$ cat src/rtl/proc_dmem_bridge.sv
// Bridge from the single-cycle M-stage data-memory port to a multi-cycle val/rdy bus.
// Optional macro PROC_DMEM_ALIGN_CHECK_EN: misaligned accesses complete locally with misalign_err.
//
// state | meaning
// IDLE  | no access in flight; latch a new request when dmemreq_val=1
// REQ   | busreq_val asserted with latched fields, waiting for busreq_rdy
// WAIT  | request accepted, waiting for busresp_val
// DONE  | result presented on dmemresp_rdata, M released for one cycle
module proc_dmem_bridge #(
  parameter int AW = 32,
  parameter int DW = 32
) (
  input  logic          clk,
  input  logic          rst,
  input  logic          dmemreq_val,
  input  logic          dmemreq_type,
  input  logic [AW-1:0] dmemreq_addr,
  input  logic [DW-1:0] dmemreq_wdata,
  output logic [DW-1:0] dmemresp_rdata,
  output logic          stall_M,
  output logic          busreq_val,
  input  logic          busreq_rdy,
  output logic          busreq_type,
  output logic [AW-1:0] busreq_addr,
  output logic [DW-1:0] busreq_wdata,
  input  logic          busresp_val,
  input  logic [DW-1:0] busresp_data,
  output logic          misalign_err
);

  typedef enum logic [1:0] {IDLE, REQ, WAIT, DONE} state_t;

  state_t        state, state_nxt;
  logic          req_type_q;
  logic [AW-1:0] req_addr_q;
  logic [DW-1:0] req_wdata_q;
  logic [DW-1:0] rdata_q;
  logic          misaligned;

`ifdef PROC_DMEM_ALIGN_CHECK_EN
  logic misalign_q;
  assign misaligned   = (dmemreq_addr[1:0] != 2'b00);
  assign misalign_err = (state == DONE) & misalign_q;
`else
  assign misaligned   = 1'b0;
  assign misalign_err = 1'b0;
`endif

  always_comb begin
    state_nxt = state;
    case (state)
      IDLE: if (dmemreq_val) state_nxt = misaligned ? DONE : REQ;
      REQ:  if (busreq_rdy)  state_nxt = WAIT;
      WAIT: if (busresp_val) state_nxt = DONE;
      DONE: state_nxt = IDLE;
      default: state_nxt = IDLE;
    endcase
  end

  always_ff @(posedge clk or negedge rst) begin
    if (!rst) begin
      state       <= IDLE;
      req_type_q  <= 1'b0;
      req_addr_q  <= '0;
      req_wdata_q <= '0;
      rdata_q     <= '0;
`ifdef PROC_DMEM_ALIGN_CHECK_EN
      misalign_q  <= 1'b0;
`endif
    end else begin
      state <= state_nxt;
      if (state == IDLE && dmemreq_val) begin
        req_type_q  <= dmemreq_type;
        req_addr_q  <= dmemreq_addr;
        req_wdata_q <= dmemreq_wdata;
        rdata_q     <= '0;
`ifdef PROC_DMEM_ALIGN_CHECK_EN
        misalign_q  <= misaligned;
`endif
      end
      // Stores complete with zero so the W stage never sees stale load data.
      if (state == WAIT && busresp_val)
        rdata_q <= req_type_q ? '0 : busresp_data;
    end
  end

  assign busreq_val     = (state == REQ);
  assign busreq_type    = req_type_q;
  assign busreq_addr    = req_addr_q;
  assign busreq_wdata   = req_wdata_q;
  assign stall_M        = dmemreq_val & (state != DONE);
  assign dmemresp_rdata = (state == DONE) ? rdata_q : '0;

endmodule

$ cat config.mk
export PLATFORM = ihp-sg13g2
export DESIGN_NAME = proc_dmem_bridge
export DESIGN_NICKNAME = d
export VERILOG_FILES = /design/src/rtl/proc_dmem_bridge.sv
export SDC_FILE = /design/constraint.sdc
export NUM_CORES = 1
export LEC_CHECK = 0
export BUFFER_PORTS_ARGS = -buffer_cell sg13g2_buf_2
export CAP_MARGIN = 20
export CORE_ASPECT_RATIO = 0.5
export CORE_MARGIN = 20
export CORE_UTILIZATION = 48
export DETAILED_ROUTE_END_ITERATION = 10
export GPL_TIMING_DRIVEN = 0
export PLACE_DENSITY = 0.82
export RECOVER_POWER = 100
export SLEW_MARGIN = 20
export SYNTH_ARGS = -nofsm -noshare
export SYNTH_HDL_FRONTEND = slang
export SYNTH_SLANG_ARGS = --single-unit
$ cat constraint.sdc
create_clock -name clk -period 1.11 [get_ports clk]
set_clock_uncertainty 0.15 [all_clocks]
set_input_delay 0.111 -clock clk [delete_from_list [all_inputs] [get_ports clk]]
set_output_delay 0.111 -clock clk [all_outputs]
set_load 0.02 [all_outputs]
==> summary by stage, run 1 <==
Outcome
The run finished, with violations left. The checks that failed: fanout limit, setup timing.

GRT
The layer flagged by global routing as most heavily used is Metal2. The number of global-route vias before repair came to 4256. The first-pass GRT wire length is 35.9 mm. Global routing consumed, on the Metal2 layer, 35.4% of the routing resources. The maximum number of pins on one net before global-route repair is 17. The number of antenna violations at the first check in global routing is 0. The Metal3 routing resource usage after global routing is 14.2%. Global routing consumed, over all layers together, 11.8% of the routing resources. For this run the aggregate overflow at the end of global routing stands at 0. The global routing Metal4 resource utilization is 0.836%.

Critical path
The kind of end point of the critical path is an output pin. The required time at the worst-slack endpoint is 0.85 ns. The highest cell delay on the worst timing path is 0.19 ns. The critical-path maximum fanout is 5. For the worst flop-to-flop path, the logic depth is 8. Data on the critical path arrives at its endpoint at 1.08 ns. The critical path contains buffers and inverters numbering 3 combined. The kind of cell adding the most delay to the critical path is buffers and inverters. The cell count along the critical path is 5. The critical path in this run is classified as reg -> out.

The cell at the slowest stage of the critical path is sg13g2_dfrbpq_2. The sort of element at the start of the critical path is a register. The signal on the critical path passes through and2_2 > buf_1 > buf_8 > and2_1 > buf_2.

CTS
The CTS clock-pin slew for the worst setup and hold paths is 0.03 ns. The number of sinks on the clock net is 99. Clock tree synthesis inserted a total of 17 buffers. The number of buffers on the longest clock path is 2.

The cell sitting at the root of the clock tree is a sg13g2_buf_8. TritonCTS built the clock tree. At the later pin of the worst-skew pair, clock insertion delay measures 0.29 ns.

The H-tree was split into 4 levels.

Timing
The final hold violation count is 0. The worst-case headroom to the max-slew limit is 88.7%. The max-slew violation total from the final report came to 0. The sum of negative setup slack is -19.47 ns. The final critical path takes up 120% of the cycle. The transition time at the pin with the least slew margin is 0.282 ns.

The setup slack of the critical path after layout is -0.227 ns. Static timing analysis puts the maximum clock frequency at 748 MHz. The final critical path time including I/O delays and setup is 1.34 ns. The setup violation total in the final timing report is 131. Setup repair after global routing could not meet its margin everywhere.

The number of max-fanout violations in the final report is 1.

Die
The die covers 27800 um2. The initial core utilization is 51.0%. The die boundary width is 217 um.

202 I/O pins were placed. The floorplan row count is 22. Across the placement rows, the number of tap cells is 0.

The core area is 14600 um2. The height of the chip is 128 um.

Logic synthesis
The post-synthesis area per instance is 22.9 um2. The count of synthesis-stage warnings from yosys is 1. In the synthesized netlist, the number of instances is 327.

The area share of the largest cell type after synthesis is 64.9%. The commonest cells after synthesis are 99 x sg13g2_dfrbpq_1, 65 x sg13g2_mux2_1, 33 x sg13g2_and2_1. The largest total area in the synthesized netlist belongs to sg13g2_dfrbpq_1. The number of synthesized register bits is 99. The register area share after synthesis is 64.9%. In the post-synthesis netlist, the biggest area contributors are sg13g2_dfrbpq_1 65%, sg13g2_mux2_1 16%, sg13g2_and2_1 4.0%, sg13g2_nand3_1 3.9%, sg13g2_o21ai_1 3.9%. For this run, the leading register cell type out of synthesis is sg13g2_dfrbpq_1. Counting distinct cell types in the post-synthesis netlist gives 16. The most numerous cell in the Yosys netlist is sg13g2_dfrbpq_1. The number of nets handed over by synthesis was 429. The synthesized netlist occupies a cell area of 7480 um2.

Placement
Routability-driven placement finished with a final weighted congestion of 0.582. OpenSTA, run right after detailed placement, puts the worst setup slack at -0.535 ns. The HPWL reported at the end of detailed placement is 14.9 mm. Once placement finished, the instance area stood at 9560 um2. The number of buffers inserted by port buffering is 200.

Run
The reported max-cap violation count is 0.

Final layout
Summing all non-filler instances in the final layout gives an area of 13400 um2. The multi-input combinational cell area is 2220 um2. The post-route core utilization is 91.3%. At the end of the flow, the number of nets in the layout was 822. The register area is 4850 um2. The number of antenna diodes in the final layout is 0. The ratio of cells with drive above 1 in the final layout is 31.1%. The area added between synthesis and finish is 78.8%. The number of fillers in the final layout is 334.

Drt
For this run, design rule violations remaining after detail routing come to 0. Dividing the detail-routed via count by the number of cells gives 6.28. The total number of vias is 4593.

The first-pass iteration count of the detailed router is 4. The first-iteration detailed-routing DRC count is 362. The antenna violation net count after detailed routing is 0. The final routed wire length divided by cell count is 39.9 um.

The overall routed net length is 29.2 mm.

Power and ir drop
The internal power of the cells totals 0.0124 W. The part of the power in registers is 45.7%. The proportion of power drawn by combinational gates is 34.5%. In this run switching power makes up 27.8% of total power. Per report_power, the clock group accounts for 19.7% of the total. Summing internal, switching and leakage power gives 0.0171 W.

The total power divided by cell area is 1280 nW/um2. The maximum resistive drop on vdd is 14400 uV. In this run the power spent charging and discharging nets is 0.00475 W. For this design the static power due to leakage is 273 nW.

Min path
The class of the tightest hold or removal check is in -> async.
-- layout make-up --
type | count | area share [%]
Buffer | 18 | 2.94
Clock buffer | 17 | 5.60
Clock inverter | 13 | 0.529
Inverter | 32 | 1.30
Multi-Input combinational cell | 174 | 16.6
Sequential cell | 99 | 36.3
Tie cell | 1 | 0.0543
Timing Repair Buffer | 377 | 36.7
-- power by group through the flow --
stage	registers (W)	clock network [W]	logic, W
after floorplan	0.00822	0	0.00179
after global placement	0.00761	0	0.00396
after detailed placement	0.00767	0	0.00415
after CTS	0.00764	0.00330	0.00516
after global routing	0.00791	0.00349	0.00616
final	0.00783	0.00337	0.00591
-- worst paths after layout --
check	start	to	slack [ns]
hold / removal	rst	busreq_wdata[4]	0.14
setup reg to reg	state[1]	busreq_addr[29]	-0.20
hold reg to reg	rdata_q[30]	rdata_q[30]	0.14
max in group asynchronous	rst	busreq_wdata[20]	0.15
setup / recovery	state[1]	dmemresp_rdata[0]	-0.23
min in group clk	rdata_q[30]	rdata_q[30]	0.14
-- state kept, by name (all words and copies together) (netlist names) --
| register | cells |
|---|---|
| busreq_addr | 32 |
| busreq_type | 1 |
| busreq_wdata | 32 |
| rdata_q | 32 |
| state | 2 |
-- cell usage in the layout, fill, tap and decap left out, types with 32 or more instances in the layout --
master and n:
sg13g2_buf_2 133, sg13g2_buf_1 105, sg13g2_dlygate4sd3_1 100, sg13g2_dfrbpq_1 97, sg13g2_mux2_1 65, sg13g2_inv_1 45
sg13g2_buf_8 39, sg13g2_buf_16 33, sg13g2_nand3_1 32, sg13g2_o21ai_1 32
-- layer usage --
metal   wire length, um  share of wire [%]  up-vias
Metal5               70               0.24        -
Metal4             2790                9.6        4
Metal3             9810                 34      306
Metal2            16500                 57     2308
Metal1                -                  -     1975
-- through the flow --
stage | hold WS, ns | cells
6_report | 0.139 | 731
5_1_grt | 0.152 | 731
4_1_cts | 0.0609 | 705
3_5_place_dp | 0.129 | 564
3_3_place_gp | 0.125 | 527
2_1_floorplan | 0.0580 | 327
-- what timing repair did --
item,in CTS,in global routing
resized for setup,92,45
setup buffers,15,27
endpoints found under the hold margin,100,0
setup endpoints to repair,119,116
pin swaps,19,5
hold buffers,100,0
gates cloned,0,0
-- cells by family (layout without fill, tap and decap cells) --
logic type,Yosys count,in the layout,share of synthesized area (%)
buffers and inverters,53,457,5.92
DFF,99,99,64.9
and+or+nand+nor,75,75,9.10
other,1,1,0.0971
AOI/OAI and AO/OA,34,34,4.25
muxes,65,65,15.8
No activity file was read; power rests on OpenSTA's default activity.
==> run 2: changes to the inputs <==
- SKIP_LAST_GASP: default -> 1
==> run 2 against run 1 <==
Effect of this change: the flow still finishes with violations (fanout limit, setup timing); first-iteration DRC count did not move; hold slack worse by 0.020 ns; die area unchanged; clock power barely moved.
==> summary by stage, run 2 (same netlist as run 1, synthesis figures left out) <==
Die
The initial core utilization is 51.0%. The floorplan row count is 22. The number of ports placed on the die boundary is 202. The die boundary width is 217 um.

The total die area is 27800 um2. Measured along the y axis, the die boundary spans 128 um. The design received a total of 0 well taps at floorplan.

The core area is 14600 um2.

CTS
The tree is rooted in a sg13g2_buf_8. TritonCTS built the clock tree. The clock latency on the worst-skew pair is 0.29 ns. After clock tree synthesis, the clock-pin slew on the worst setup and hold paths is 0.03 ns. The number of buffers on the longest clock path is 2. The number of sinks on the clock net is 99.

The number of H-tree levels is 4. Buffers inserted during clock tree synthesis total 17.

Power and ir drop
The proportion of power drawn by combinational gates is 32.1%. The power after layout is 0.0164 W. VDD sags by at most 13600 uV.

The analysis attributes to net switching a power of 0.00442 W. For this design the static power due to leakage is 283 nW. Of the total power, the clock network draws 20.4%.

Net switching is 27.0% of the power. The part of the power in registers is 47.4%. The total power divided by cell area is 1270 nW/um2. The internal power of the cells totals 0.0120 W.

Final layout
The final non-filler cell area is 12900 um2. In the final layout, the share of cells above drive strength 1 is 29.5%. The library cell used most frequently in the layout, excluding fill and tap cells, is sg13g2_buf_2.

The net count of the finished layout is 806. The area added between synthesis and finish is 72.9%. The count of inserted antenna diode cells is 0. In the layout the commonest cells are 122 x sg13g2_buf_2, 100 x sg13g2_buf_1, 100 x sg13g2_dlygate4sd3_1, 97 x sg13g2_dfrbpq_1, 65 x sg13g2_mux2_1.

Drt
After detailed routing, the wire length on Metal2 is 15.8 mm. The routed design has 26.0 mm of wire. Before antenna repair, the detailed router went through 4 iterations.

The via density per instance is 5.98. The detailed-routed wire length on Metal4 is 1.37 mm. Dividing the detail-routed wire length by the instance count gives 36.3 um.

The first-iteration detailed-routing DRC count is 362. After detailed routing, the number of remaining DRC violations is 0. The antenna violation net count after detailed routing is 0. In the detailed route, the total length drawn on Metal3 is 8.83 mm. The total number of vias is 4279.

Critical path
For the worst flop-to-flop path, the logic depth is 8. The critical-path maximum fanout is 8. STA classifies the critical path endpoint as an output pin. The required time at the worst-slack endpoint is 0.85 ns.

The critical path class is reg -> out. The register-to-register setup slack is -0.13 ns. Data arrives at the worst endpoint at 1.06 ns. The worst register-to-register path begins at state[1]. The terminus of the critical flop-to-flop path is rdata_q[4]. The sort of element at the start of the critical path is a register.

Timing
At the pin with the least slew margin, the transition time is 0.265 ns. For the final routed database, the setup TNS stands at -12.11 ns. In the post-route analysis, the smallest setup slack over all paths is -0.212 ns. The portion of the clock cycle consumed by the worst path in the final layout is 119%. The max-slew violation total from the final report is 0. The final hold violation count came to 0. The number of max-fanout violations in the final report is 1.

The worst pin sits at a relative slew slack of 89.4%. Timing would allow up to 756 MHz. The worst slack on hold paths is 0.119 ns. Setup repair after global routing could not meet its margin everywhere. The final critical path time including I/O delays and setup is 1.32 ns. The setup violation total in the final timing report is 120.

GRT
The number of global-route vias before repair is 4207. The number of antenna violations at the first check in global routing was 0. The aggregate global-route resource usage is 11.5%. The first global-routing pass estimated 34.8 mm of wire. The maximum number of pins on one net before global-route repair is 17.

The total congestion overflow after global routing is 0.

Min path
The worst hold path passes through 5 cells. The min-delay analysis places its worst path in the category in -> reg. For hold timing, the worst endpoint is state[0]. The beginning of the worst hold path is dmemreq_val.

Placement
The global placement routability congestion is 0.582. The area after detailed placement is 9560 um2. The number of buffers inserted by port buffering is 200. The HPWL reported at the end of detailed placement is 14.9 mm.

Run
The reported max-cap violation count is 0.

Outcome
The final reports fail on fanout limit, setup timing. The run finished, with violations left.
[run 2: cell types whose count changed in the layout (fill, tap and decap cells not counted), sizes merged]
cell  previous run  this run
buf            312       296
[run 2: area by class of cell]
type | count | area (um2)
fill | 388 | 1720
buffer | 18 | 307
clock inverter | 13 | 70.8
tie | 1 | 7.26
clock buffer | 17 | 749
sequential | 99 | 4850
multi-input combinational | 174 | 2210
timing repair buffer | 361 | 4560
inverter | 32 | 174
[run 2: worst max-delay path: stages (launching register included)]
cell and delay [ns]:
sg13g2_dfrbpq_2 0.19, sg13g2_and2_2 0.17, sg13g2_buf_8 0.11, sg13g2_buf_16 0.07, sg13g2_and2_1 0.13, sg13g2_buf_8 0.10
[run 2: power groups by stage]
stage / combinational (W) / clock, W / sequential [W]
finish: 0.00526 / 0.00335 / 0.00777
global route: 0.00552 / 0.00349 / 0.00786
CTS: 0.00499 / 0.00330 / 0.00764
detailed placement: 0.00415 / 0 / 0.00767
global placement: 0.00396 / 0 / 0.00761
floorplan: 0.00179 / 0 / 0.00822
[run 2: repair_timing]
item / in CTS / in global routing
hold endpoints to repair: 100 / 0
endpoints found under the setup margin: 119 / 116
setup buffers: 15 / 11
pin swaps: 19 / 14
hold buffers: 100 / 0
resized for setup: 85 / 28
[run 2: worst max path at each step]
stage                         from            endpoint  slack [ns]
after floorplan           state[1]         busreq_type        0.10
after global placement         rst         rdata_q[30]       -0.60
after detailed placement  state[1]    busreq_wdata[27]       -0.54
after CTS                 state[1]   dmemresp_rdata[5]       -0.17
after global routing      state[1]  dmemresp_rdata[20]       -0.23
final                     state[1]  dmemresp_rdata[20]       -0.21
[run 2: layer usage]
metal | global-route usage (%) | up-vias | part of all wire, %
Metal5 | 0 | - | 0.077
Metal3 | 14.0 | 210 | 34
Metal2 | 34.9 | 2130 | 61
Metal4 | 0.435 | 4 | 5.3
Metal1 | - | 1935 | -
[run 2: metrics by stage]
stage	worst slack [ns]	cells	util (%)
after floorplan	0.105	327	-
after global placement	-0.599	527	63.4
after detailed placement	-0.535	564	65.3
after CTS	-0.170	705	87.0
after global routing	-0.231	715	88.3
final	-0.212	715	88.3
